**src/rtl/stopwatch_pkg.sv**
```systemverilog
// Shared types and constants for the stopwatch: FSM state encoding,
// BCD digit types, per-digit limits and the cascaded BCD increment helpers.
package stopwatch_pkg;

  typedef enum logic [1:0] {
    IDLE  = 2'd0,
    RUN   = 2'd1,
    PAUSE = 2'd2
  } state_t;

  typedef logic [3:0] bcd_t;
  typedef bcd_t [3:0] digits_t;

  // [0] tenths, [1] seconds ones, [2] seconds tens, [3] minutes
  localparam digits_t DIGIT_MAX = {4'd9, 4'd5, 4'd9, 4'd9};

  // ">=" rather than "==" so an out-of-range digit can never persist
  function automatic digits_t bcd_inc(input digits_t d);
    digits_t r;
    logic    carry;
    r     = d;
    carry = 1'b1;
    for (int i = 0; i < 4; i++) begin
      if (carry) begin
        if (d[i] >= DIGIT_MAX[i]) begin
          r[i] = 4'd0;
        end else begin
          r[i]  = d[i] + 4'd1;
          carry = 1'b0;
        end
      end
    end
    return r;
  endfunction

  function automatic logic bcd_all_max(input digits_t d);
    logic m;
    m = 1'b1;
    for (int i = 0; i < 4; i++) begin
      if (d[i] != DIGIT_MAX[i]) m = 1'b0;
    end
    return m;
  endfunction

endpackage

```
**src/rtl/stopwatch_core_tick_gen.sv**
```systemverilog
// Prescaler: counts TICK_CYCLES enabled cycles and flags the terminal one.
// Holds while en is low; clr zeroes it and suppresses the tick.
module tick_gen #(
  parameter int TICK_CYCLES = 10
) (
  input  logic clk,
  input  logic rst,
  input  logic en,
  input  logic clr,
  output logic tick
);

  localparam int CW = (TICK_CYCLES > 2) ? $clog2(TICK_CYCLES) : 1;
  localparam logic [CW-1:0] LAST = CW'(TICK_CYCLES - 1);

  logic [CW-1:0] cnt;

  assign tick = en && !clr && (cnt == LAST);

  always_ff @(posedge clk) begin
    if (rst || clr) begin
      cnt <= '0;
    end else if (en) begin
      cnt <= tick ? '0 : cnt + 1'b1;
    end
  end

endmodule

```
**src/rtl/stopwatch_core.sv**
```systemverilog
// Stopwatch core: run/pause FSM, cascaded BCD count m:ss.t, rollover pulse.
// Optional lap freeze of the displayed digits when STOPWATCH_LAP_EN is defined.
module stopwatch_core
  import stopwatch_pkg::*;
#(
  parameter int CLK_PERIOD_NS = 10,
  parameter int TICK_NS       = 100_000_000
) (
  input  logic    clk_i,
  input  logic    rst_i,
  input  logic    start_pulse_i,
  input  logic    clear_pulse_i,
  input  logic    lap_pulse_i,
  output digits_t digits_o,
  output logic    running_o,
  output logic    wrap_o
);

  localparam int TICK_CYCLES = TICK_NS / CLK_PERIOD_NS;

  state_t  state;
  digits_t count;
  logic    tick;
  logic    prescale_en;
  logic    prescale_clr;

  assign prescale_en  = (state == RUN);
  assign prescale_clr = clear_pulse_i || (state == IDLE);

  tick_gen #(
    .TICK_CYCLES(TICK_CYCLES)
  ) u_tick_gen (
    .clk (clk_i),
    .rst (rst_i),
    .en  (prescale_en),
    .clr (prescale_clr),
    .tick(tick)
  );

  // Clear outranks start/lap; a tick taken in the same cycle as a pause
  // still counts because the prescaler was enabled on that edge.
  always_ff @(posedge clk_i) begin
    if (rst_i) begin
      state     <= IDLE;
      count     <= '0;
      running_o <= 1'b0;
      wrap_o    <= 1'b0;
    end else begin
      wrap_o <= 1'b0;
      if (clear_pulse_i) begin
        state     <= IDLE;
        count     <= '0;
        running_o <= 1'b0;
      end else begin
        if (tick) begin
          count  <= bcd_inc(count);
          wrap_o <= bcd_all_max(count);
        end
        if (start_pulse_i) begin
          case (state)
            IDLE, PAUSE: begin
              state     <= RUN;
              running_o <= 1'b1;
            end
            RUN: begin
              state     <= PAUSE;
              running_o <= 1'b0;
            end
            default: begin
              state     <= IDLE;
              running_o <= 1'b0;
            end
          endcase
        end
      end
    end
  end

`ifdef STOPWATCH_LAP_EN
  logic    frozen;
  digits_t lap_count;

  // Lap toggles only while running; the snapshot survives a pause
  always_ff @(posedge clk_i) begin
    if (rst_i || clear_pulse_i) begin
      frozen <= 1'b0;
    end else if (lap_pulse_i && (state == RUN)) begin
      frozen <= !frozen;
    end
  end

  always_ff @(posedge clk_i) begin
    if (lap_pulse_i && (state == RUN) && !frozen) begin
      lap_count <= count;
    end
  end

  assign digits_o = frozen ? lap_count : count;
`else
  logic unused_lap;
  assign unused_lap = lap_pulse_i;
  assign digits_o   = count;
`endif

endmodule
```
**config.mk**
```make
export PLATFORM = asap7
export DESIGN_NAME = stopwatch_core
export DESIGN_NICKNAME = d
export VERILOG_FILES = /design/src/rtl/stopwatch_pkg.sv /design/src/rtl/stopwatch_core_tick_gen.sv /design/src/rtl/stopwatch_core.sv
export SDC_FILE = /design/constraint.sdc
export NUM_CORES = 1
export LEC_CHECK = 0
export ABC_CLOCK_PERIOD_IN_PS = 600
export BUFFER_PORTS_ARGS = -buffer_cell BUFx2_ASAP7_75t_R
export CORE_UTILIZATION = 52
export CORNER = TC
export CTS_CLUSTER_SIZE = 14
export DETAILED_ROUTE_END_ITERATION = 10
export PLACE_DENSITY = 0.72
export SETUP_SLACK_MARGIN = 50.0
export SLEW_MARGIN = 20
export SYNTH_ARGS = -nofsm -noshare
export SYNTH_HDL_FRONTEND = slang
export SYNTH_HIERARCHICAL = 1
export SYNTH_MINIMUM_KEEP_SIZE = 0
export SYNTH_SLANG_ARGS = --single-unit
```
**constraint.sdc**
```tcl
# times in ps, capacitances in fF
create_clock -name clk_i -period 600 [get_ports clk_i]
set_clock_uncertainty 20 [all_clocks]
set_input_delay 90 -clock clk_i [delete_from_list [all_inputs] [get_ports clk_i]]
set_output_delay 90 -clock clk_i [all_outputs]
set_load 5 [all_outputs]
```
# Word-level counts from Yosys, hierarchy flattened
# Cells that the tools add are included.
op_classes:
  addsub: 5
  n_lt_le_gt_ge: 4
  n_eq_ne: 7
  n_mux: 22
  bitwise: 1
  n_reduce_logical: 12
op_table:
  columns: ["cell", "n"]
  rows:
  - ["24-bit by 1-bit adder with 24-bit output, second input constant", 1]
  - ["24-bit == test, second input constant", 1]
  - ["24-bit two-way mux", 1]
  - ["4-bit by 1-bit adder with 4-bit output, second input constant", 4]
  - ["1-bit two-way mux", 16]
  - ["4-bit two-way mux", 4]
  - ["4-bit >= comparator, second input constant", 3]
  - ["4-bit inequality test, second input constant", 3]
  - ["2-bit AND reduction", 3]
  - ["6-bit OR reduction", 1]
  - ["4-bit by 3-bit >= comparator with 1-bit output, second input constant", 1]
  - ["4-bit by 3-bit inequality test with 1-bit output, second input constant", 1]
  - ["2-bit one-hot mux with 2 select lines", 1]
  - ["2-bit OR reduction", 2]
  - ["2-bit by 1-bit == test with 1-bit output, second input constant", 1]
  - ["2-bit == test, second input constant", 1]
  - ["1-bit logical AND", 2]
  - ["2-bit zero test", 1]
  - ["1-bit logical OR", 2]
  - ["1-bit zero test", 1]
  - ["1-bit NOT", 1]
word_totals:
  regBits: 44
  in_bits: 5
  output_inout_bits: 18
  wordCells: 59

# Longest topological paths before layout
# Gate-level depths: netlist of run 1.
depth:
  word_depth: 17
  depth_mapped: 12

# Modules after synthesis
# The synthesis of run 1 kept the hierarchy.
by_module_without_submodules:
  columns: ["module", "n_inst", "cells_per_inst", "area_per_inst_um2", "seq_area_each_um2"]
  rows:
  - ["tick_gen", 1, 133, 17.948, 6.998]
  - ["stopwatch_core", 1, 117, 14.420, 5.249]

# Worst setup path after synthesis of run 1
# Ideal clock, no wire load.
synth_path:
  kind: "register to register"
  from: "reg running_o (netlist name)"
  to: "reg count (netlist bit digits_o[14])"
  t_arrival_ps: 397.2
  t_required_ps: 558.5
  setup_slack_ps: 161.4
  path_stages_with_launch: 13
  path_buffers: 2
  period_less_slack_ps: 438.6
  path_cell_list: "DFFHQNx1 -> INVx1 -> AND2x2 -> INVx1 -> OR3x1 -> BUFx2 -> NOR2x1 -> AND2x2 -> INVx1 -> OR5x1 -> BUFx6f -> OR5x1 -> AOI221x1"
synth_rtl:
  columns: ["item", "line_no", "text"]
  rows:
  - ["end signal, assigned", "stopwatch_core.sv:56", "count <= bcd_inc(count);"]
  - ["end, declared", "stopwatch_core.sv:22", "digits_t count;"]

==> results of run 1 <==
stage by stage:
step	instance area [um2]	std cells	power, uW	util [%]	hold WS, ps
5_1_grt	35.4	324	137	59.8	37.1
3_5_place_dp	34.6	316	90.3	58.5	43.3
2_1_floorplan	32.4	250	89.6	-	38.8
3_3_place_gp	34.6	316	90.3	58.5	43.0
4_1_cts	35.4	324	134	59.8	37.5
6_report	35.4	324	133	59.8	38.8
cell usage after synthesis (all sizes together), types with 3 or more instances:
cell type	n
AND3	14
OAI21	5
OA21	10
NOR2	9
AND4	8
XOR2	10
AND2	19
AOI211	4
INV	30
OR4	8
OA211	3
OR5	8
NOR3	3
NAND2	7
AOI21	5
DFFHQN	42
AO21	5
BUF	10
AND5	3
OR2	6
OR3	29
XNOR2	5
layout make-up:
| cell class | instances | area, um2 | area share, % |
|---|---|---|---|
| clock buffers | 8 | 0.758 | 2.14 |
| flip-flops and latches | 42 | 12.2 | 34.6 |
| multi-input cells | 167 | 17.9 | 50.7 |
| well taps | 56 | 1.63 | 4.61 |
| inverters | 30 | 1.31 | 3.71 |
| repair buffers | 20 | 1.46 | 4.12 |
| tie cells | 1 | 0.0437 | 0.124 |
state kept, by name, summed over array words and instances, names as in the netlist:
register / count
running_o: 1
state: 1
wrap_o: 1
digits_o: 15
u_tick_gen/cnt: 24
power by group:
part / switching (uW) / internal [uW] / leakage [uW] / total, uW
combinational: 2.62 / 1.38 / 0.0221 / 4.02
clock: 26.6 / 20.1 / 0.000853 / 46.7
sequential: 0.186 / 82.2 / 0.00919 / 82.4
logic make-up (layout without fill, tap and decap cells):
logic type             Yosys count  after routing  synth area share [%]
XOR/XNOR                        15             15                  7.48
AND/OR/NAND/NOR                115            115                  34.3
other                            1              1                 0.135
buffers and inverters           40             58                  6.58
AO/OA/AOI/OAI                   37             37                  13.7
flip-flops                      42             42                  37.8
placed cells by master (no fill, tap or decap), drive strengths merged:
cell,instances
DFFHQN,42
AO21,5
BUF,28
NAND3,1
OR2,6
AND3,14
AOI221,1
TIELO,1
OAI21,5
OA21,10
AO33,1
XNOR2,5
XOR2,10
AOI211,4
AO32,1
NAND2,7
INV,30
OR4,8
OR3,29
AND2,19
OAI22,1
AOI22,1
AOI21,5
AND4,8
NOR2,9
OA211,3
AND5,3
OR5,8
NOR3,3
worst max-delay path: stages (launching register included):
cell and delay, ps:
DFFHQNx1 66, INVx1 17, AND2x2 24, INVx1 20, OR3x1 54, NOR2x1 23, AND2x2 33, INVx1 19
OR5x1 75, OR5x1 65, AOI221x1 19
per-layer routing:
metal  up-vias  part of all wire (%)  global-route usage, %  routed length (um)
M7           -                     0                      0                   0
M6           0                     0                      0                   0
M5           0                   1.9                   1.51                  10
M4          16                   8.3                   2.65                  43
M3          84                    45                   12.5                 233
M2        1162                    44                   16.6                 230
M1         905                     -                      -                   -
worst paths after layout:
check	startpoint	to	slack, ps	cells after the start
hold / removal	clear_pulse_i	digits_o[15]$_SDFFE_PP0P_	39	3
setup reg to reg	running_o$_SDFFE_PP0P_	digits_o[14]$_SDFFE_PP0P_	149	10
hold reg to reg	u_tick_gen/cnt[5]$_SDFFE_PP0P_	u_tick_gen/cnt[5]$_SDFFE_PP0P_	42	1
setup / recovery	running_o$_SDFFE_PP0P_	digits_o[14]$_SDFFE_PP0P_	149	10
==> metrics.txt, run 1 <==
post-route ant nets=0; Main synth FF type=DFFHQNx1; Critical Path RT=623 ps; critical path capture point type=flip-flop; Routability Congestion=0.556; Seq/Total Area, Yosys=37.8%; Hold Buf Count CTS=0; Post-Syn Area=32.4 um2; critical path class=flip-flop to flip-flop; post-synthesis cell count=250; Initial Utilization=54.7%; Async SR Flop Fraction=0%; initial DRC count=28; Pwr Density=around 3800 mW/mm2; Synth top area share=a little under two fifths; crit path launch type=flip-flop; status=complete, no violations; total grt overflow=0; via count=roughly 2.2k; Fillers=349; Antenna Cells=0; synth top area cells=DFFHQNx1 38%, OR3x1 7.8%, XOR2x2 5.0%; post-place setup slack=142 ps; Max VDD drop=0.00110 V; Final setup viols=0; vias in the first global route=1980; via/cell ratio=6.69; Max Slew Vio Count=0; setup TNS=0 ps; largest net degree at the start of global routing=15; hpwl dp=384 um; synth warn=33; worst hold path type=input pin to flip-flop; clock buffer depth=2; nets=272; Total Routing Usage GR=6.81%; H-tree level count=2; Syn Nets=255; average wire per standard cell=1.60 um; Max Cap Viol=0; Num Clock Sinks=42; period utilization=between 70% and 80%; I/O Buffers=20; min cycle time layout=approximately 450 ps; final WL=517 um; Root Driver=BUFx2; Num CTS Buffers=5; syn avg cell area=~0.13 um2; number of gates resized after cts=0; Clock Latency Late Sink=55 ps; core area=59.2 um2; TritonCTS clock tree=built; Die Y-Extent=9.89 um; final hold vios=0; clk slew on worst S/H paths=39 ps; row cnt=28; first-pass GRT wire length=877 um; Worst-Margin Slew=106 ps; post-route worst setup slack=149 ps; Distinct cells, synth=34; Leakage Power=approximately 0.032 uW; die width=9.89 um; Worst Path Arrival=between 400 and 500 ps; Layout area overhead=9.37%; layout cell share with drive strength beyond 1=a little under a third; RSZ-0062 raised after global routing=false; num ports=23; Die Area=around 100 um2; fmax=2220 MHz; Critical Path Fanout Max=10; DRC=0; setup bufs post-CTS=0; Max-slew headroom=between 60 and 70%; largest area contributor in the netlist=DFFHQNx1; #FFs+latches synth=42; drt first pass iters=4
Power figures use the tool's default switching activity.
==> run 2: changes to the inputs <==
--- a/config.mk
+++ b/config.mk
@@ -5,7 +5,7 @@
 export SDC_FILE = /design/constraint.sdc
 export NUM_CORES = 1
 export LEC_CHECK = 0
-export ABC_CLOCK_PERIOD_IN_PS = 600
+export ABC_CLOCK_PERIOD_IN_PS = 430
 export BUFFER_PORTS_ARGS = -buffer_cell BUFx2_ASAP7_75t_R
 export CORE_UTILIZATION = 52
 export CORNER = TC
==> constraint.sdc (replaced) <==
# times in ps, capacitances in fF
create_clock -name clk_i -period 430 [get_ports clk_i]
set_clock_uncertainty 20 [all_clocks]
set_input_delay 64.5 -clock clk_i [delete_from_list [all_inputs] [get_ports clk_i]]
set_output_delay 64.5 -clock clk_i [all_outputs]
set_load 5 [all_outputs]
==> run 2 against run 1 <==
Net effect:
- fmax increased by 21%
- die area did not move
- sequential share of layout area shrank 1.9 points
- worst hold slack got worse by 24 ps
- critical path type unchanged
- via count up 4.7%
- combinational power is 54% higher
- non-clock buffer count increased by 22
- power rose by 30%
==> metrics.txt, run 2 (synthesized netlist as in run 1, its figures left out) <==
slowest stage delay, CP=60 ps (-15 ps); H-tree level count=2 (unchanged); post-place setup slack=33.5 ps (-108 ps); Max-slew headroom=65.1% (-1.6 points); internal power=134 uW (+29%); hpwl dp=387 um (+0.89%); Die Area=97.8 um2 (unchanged); TritonCTS clock tree=built; average wire per standard cell=1.57 um (-1.9%); via/cell ratio=6.58 (-1.7%); Clock Latency Late Sink=55 ps (about the same); Largest register FFs=24 (unchanged); Num Clock Sinks=42 (unchanged); Max Cap Viol=0 (unchanged); via count=2269 (+4.7%); crit path launch type=flip-flop; critical path class=flip-flop to flip-flop; DRC=0 (unchanged); final WL=540 um (+4.4%); Die Y-Extent=9.89 um (unchanged); total grt overflow=0 (unchanged); Critical Path RT=465 ps (-158 ps); final core utilization=63.3% (+3.5 points); core area=59.2 um2 (unchanged); Critical Path Fanout Max=4 (-6); sequential group share of total power=66.6% (+4.7 points); initial DRC count=36 (+29%); Worst Path Arrival=406 ps (-68 ps); row cnt=28 (unchanged); wire length on M3=272 um (+17%); RSZ-0062 raised after global routing=true; Routed M2 length=213 um (-7.4%); sw frac=22.7% (+0.66 points); Gate power share=3.6% (+0.6 points); area taken by multi-input logic gates=18.3 um2 (+1.9%); largest net degree at the start of global routing=15 (unchanged); commonest non-fill, non-tap cell in the layout=DFFHQNx1; num ports=23 (unchanged); final hold vios=0 (unchanged); post-route worst setup slack=58.4 ps (-90.8 ps); layout cell share with drive strength beyond 1=37.4% (+6.8 points); commonest non-fill, non-tap cells in the layout=42 x DFFHQNx1, 29 x OR3x1, 27 x INVx1, 27 x BUFx2, 22 x BUFx3; CP max stage cell=DFFHQNx1; drt first pass iters=4 (unchanged); Num CTS Buffers=5 (unchanged); I/O Buffers=20 (unchanged); Pwr Density=4610 mW/mm2 (+23%); period utilization=86.4% (+11 points); Biggest register=u_tick_gen/cnt; Layout area overhead=15.9%; Max VDD drop=0.00108 V (-1.6%); Fillers=318 (-8.9%); Max Slew Vio Count=0 (unchanged); min cycle time layout=372 ps (-79.2 ps); Routability Congestion=0.530 (-4.7%); worst hold path type=input pin to flip-flop; Worst-Margin Slew=112 ps (+5.26 ps); Antenna Cells=0 (unchanged); Leakage Power=0.0368 uW (+15%); Total Routing Usage GR=7.13% (+0.32 points); fmax=2690 MHz (+21%); Initial Utilization=54.7% (unchanged); Root Driver=BUFx2; critical-path cell list=OR5x1 -> OR3x1 -> NOR2x2 -> AND2x4 -> INVx3 -> OR5x1 -> BUFx3 -> OR3x1 -> AO33x2; status=complete, no violations; clk slew on worst S/H paths=38 ps (about the same); Final setup viols=0 (unchanged); first-pass GRT wire length=919 um (+4.8%); vias in the first global route=2131 (+7.6%); setup TNS=0 ps (unchanged); die width=9.89 um (unchanged); Hold Buf Count CTS=0 (unchanged); Reg area=12.2 um2 (unchanged); clock buffer depth=2 (unchanged); Clock power frac=29.8% (-5.3 points); sw power=39.3 uW (+34%); nets=294 (+8.1%); critical path capture point type=flip-flop; M4 WL=39 um (-9.3%); post-route ant nets=0 (unchanged)
==> run 2: area by class of cell <==
class | instances | share of cell area [%]
tie cells | 1 | 0.117
inverters | 30 | 3.69
flip-flops and latches | 42 | 32.7
well taps | 56 | 4.35
repair buffers | 42 | 9.02
multi-input cells | 167 | 48.8
clock buffers | 7 | 1.36
==> run 2: power groups by stage <==
stage	Sequential [uW]	Combinational, uW	Clock [uW]
3_3_place_gp	120	5.91	0
3_5_place_dp	120	5.96	0
4_1_cts	115	5.97	52.6
5_1_grt	115	6.51	56.0
2_1_floorplan	120	4.95	0
6_report	115	6.18	51.6
==> run 2: final timing paths <==
check / start / endpoint / slack (ps) / cells after the start
setup reg to reg: u_tick_gen/cnt[5]$_SDFFE_PP0P_ / digits_o[13]$_SDFFE_PP0P_ / 58 / 9
hold reg to reg: u_tick_gen/cnt[8]$_SDFFE_PP0P_ / u_tick_gen/cnt[8]$_SDFFE_PP0P_ / 48 / 1
setup / recovery: u_tick_gen/cnt[5]$_SDFFE_PP0P_ / digits_o[13]$_SDFFE_PP0P_ / 58 / 9
hold / removal: clear_pulse_i / digits_o[15]$_SDFFE_PP0P_ / 15 / 3
==> run 2: critical path, delay by kind of cell, from the launching register on <==
family	cells	cell delay, ps
flops	1	60
buf+inv	2	38
simple gates	6	212
compound gates	1	41
==> run 2: metrics by stage <==
stage	cell area (um2)	hold WS [ps]	power, uW	instances
6_report	37.5	14.7	173	345
5_1_grt	37.5	11.1	178	345
4_1_cts	37.2	12.8	174	342
3_5_place_dp	36.1	42.6	126	328
3_3_place_gp	36.1	43.5	126	328
2_1_floorplan	32.8	38.7	125	250
==> run 2: repair_timing <==
item | CTS | global route
endpoints found under the setup margin | 7 | 6
gates cloned | 0 | 0
pin swaps | 3 | 1
endpoints found under the hold margin | 0 | 0
setup buffers | 7 | 3
resized for setup | 0 | 0
==> run 2: routing by layer <==
metal	global-route usage, %	vias to the layer above	share of wire, %
M1	-	948	-
M5	2.24	0	2.6
M4	2.19	20	7.2
M7	0	-	0
M2	16.1	1203	39
M3	14.2	98	50
M6	0	0	0
==> run 3: changes to the inputs <==
--- a/config.mk
+++ b/config.mk
@@ -5,13 +5,14 @@
 export SDC_FILE = /design/constraint.sdc
 export NUM_CORES = 1
 export LEC_CHECK = 0
+export ABC_AREA = 0
 export ABC_CLOCK_PERIOD_IN_PS = 430
 export BUFFER_PORTS_ARGS = -buffer_cell BUFx2_ASAP7_75t_R
 export CORE_UTILIZATION = 52
 export CORNER = TC
 export CTS_CLUSTER_SIZE = 14
 export DETAILED_ROUTE_END_ITERATION = 10
-export PLACE_DENSITY = 0.72
+export PLACE_DENSITY = 0.73
 export SETUP_SLACK_MARGIN = 50.0
 export SLEW_MARGIN = 20
 export SYNTH_ARGS = -nofsm -noshare
==> run 3 against run 2 <==
Net effect:
- final cell count decreased by 0.58%
- sequential power barely moved
- fmax is 1.1% lower
- die area is the same
- largest power group unchanged
- register-to-register slack got worse by 4 ps
- via count fell by 1.9%
- worst setup slack got worse by 4.0 ps
- non-clock buffer count fell by 3
- combinational power shrank 4.0%
- cell area about the same
==> metrics.txt, run 3 (synthesized netlist as in run 1, its figures left out) <==
num ports=23 (unchanged); fmax=2660 MHz (-1.1%); area taken by multi-input logic gates=18.3 um2 (unchanged); Antenna Cells=0 (unchanged); Pwr Density=4870 mW/mm2 (+5.7%); Die Y-Extent=9.89 um (unchanged); Max VDD drop=0.00160 V (+48%); crit path launch type=flip-flop; Clock Latency Late Sink=55 ps (about the same); via count=2226 (-1.9%); post-route ant nets=0 (unchanged); row cnt=28 (unchanged); Num Clock Sinks=42 (unchanged); drt first pass iters=4 (unchanged); RSZ-0062 raised after global routing=true; final WL=525 um (-2.8%); Total Routing Usage GR=6.72% (-0.41 points); Initial Utilization=54.7% (unchanged); M2 GRT Util=14.0% (-2.1 points); Fillers=323 (+1.6%); period utilization=87.3% (+0.93 points); layout cell share with drive strength beyond 1=36.9% (-0.44 points); clock buffer depth=2 (unchanged); Max Cap Viol=0 (unchanged); Num CTS Buffers=5 (unchanged); busiest grt layer=M2; largest net degree at the start of global routing=15 (unchanged); Root Driver=BUFx2; Layout area overhead=15.8% (about the same); hpwl dp=382 um (-1.4%); average wire per standard cell=1.53 um (-2.2%); Max-slew headroom=67.0% (+1.9 points); Worst-Margin Slew=105 ps (-6.22 ps); I/O Buffers=20 (unchanged); Max Slew Vio Count=0 (unchanged); initial DRC count=26 (-28%); H-tree level count=2 (unchanged); Routability Congestion=0.526 (-0.72%); M4 Track Usage GR=2.23% (+0.041 points); status=complete, no violations; Reg area=12.2 um2 (unchanged); vias in the first global route=2073 (-2.7%); final hold vios=0 (unchanged); first-pass GRT wire length=868 um (-5.5%); worst hold path type=input pin to flip-flop; Leakage Power=0.0366 uW (-0.50%); core area=59.2 um2 (unchanged); min cycle time layout=376 ps (+4.01 ps); clk slew on worst S/H paths=39 ps (about the same); commonest non-fill, non-tap cell in the layout=DFFHQNx1; Largest register FFs=24 (unchanged); DRC=0 (unchanged); critical path capture point type=flip-flop; Worst Path Arrival=411 ps (+4 ps); total grt overflow=0 (unchanged); via/cell ratio=6.49 (-1.3%); commonest non-fill, non-tap cells in the layout=42 x DFFHQNx1, 29 x OR3x1, 27 x INVx1; Critical Path Fanout Max=5 (+1); M3 usage=14.0% (-0.19 points); Final setup viols=0 (unchanged); critical path class=flip-flop to flip-flop; die width=9.89 um (unchanged); Hold Buf Count CTS=0 (unchanged); hold slack=14.0 ps (-0.686 ps); TritonCTS clock tree=built; Critical Path RT=465 ps (about the same); Biggest register=u_tick_gen/cnt; setup TNS=0 ps (unchanged); Die Area=97.8 um2 (unchanged); nets=291 (-1.0%)
-- run 3: cell types whose count changed in the layout (fill, tap and decap cells not counted), sizes merged --
cell	delta
BUF	-2
-- run 3: critical path: stages, from the launching register on --
cell	delay, ps
DFFHQNx1	66
NOR3x1	17
AND5x1	44
AND5x2	46
AND2x4	23
INVx3	9
OR5x1	56
BUFx6f	26
OR3x1	29
AO33x2	39
-- run 3: area by class of cell --
type	count	share of cell area (%)
inverter	30	3.70
multi-input combinational	167	48.8
sequential	42	32.7
tap	56	4.36
tie	1	0.117
timing repair buffer	39	8.44
clock buffer	8	1.91
-- run 3: repair_timing --
| action | 4_1_cts | 5_1_grt |
|---|---|---|
| gates resized for setup | 1 | 0 |
| setup buffers | 6 | 8 |
| pin swaps | 0 | 8 |
| setup endpoints to repair | 5 | 6 |
| hold endpoints to repair | 0 | 0 |
| gates cloned | 0 | 1 |
-- run 3: stage by stage --
stage                     total power, uW  setup slack (ps)  instance area [um2]  instances  utilization (%)
after floorplan                       125              36.5                 32.8        250                -
after global placement                126              39.9                 35.4        320             59.8
after detailed placement              126              39.1                 35.4        320             59.8
after CTS                             183              52.5                 36.7        334             62.0
after global routing                  187              45.6                 37.5        343             63.3
final                                 183              54.4                 37.5        343             63.3
-- run 3: final timing paths --
path	depth (start not counted)	to	slack, ps	start
max	9	digits_o[13]$_SDFFE_PP0P_	54	u_tick_gen/cnt[20]$_SDFFE_PP0P_
min	3	digits_o[15]$_SDFFE_PP0P_	14	clear_pulse_i
max reg2reg	9	digits_o[13]$_SDFFE_PP0P_	54	u_tick_gen/cnt[20]$_SDFFE_PP0P_
min reg2reg	1	u_tick_gen/cnt[5]$_SDFFE_PP0P_	41	u_tick_gen/cnt[5]$_SDFFE_PP0P_
-- run 3: power by group --
part           total (uW)  internal (uW)  switching, uW  leakage, uW
combinational        5.93           2.08           3.82       0.0267
sequential            115            115          0.307      0.00919
clock                61.6           24.5           37.1     0.000750
total                 183            141           41.2       0.0366
-- run 3: per-layer routing --
layer / part of all wire [%] / routed length (um)
M6: 0 / 0
M4: 7.8 / 41
M5: 2.9 / 15
M7: 0 / 0
M3: 51 / 266
M2: 38 / 202
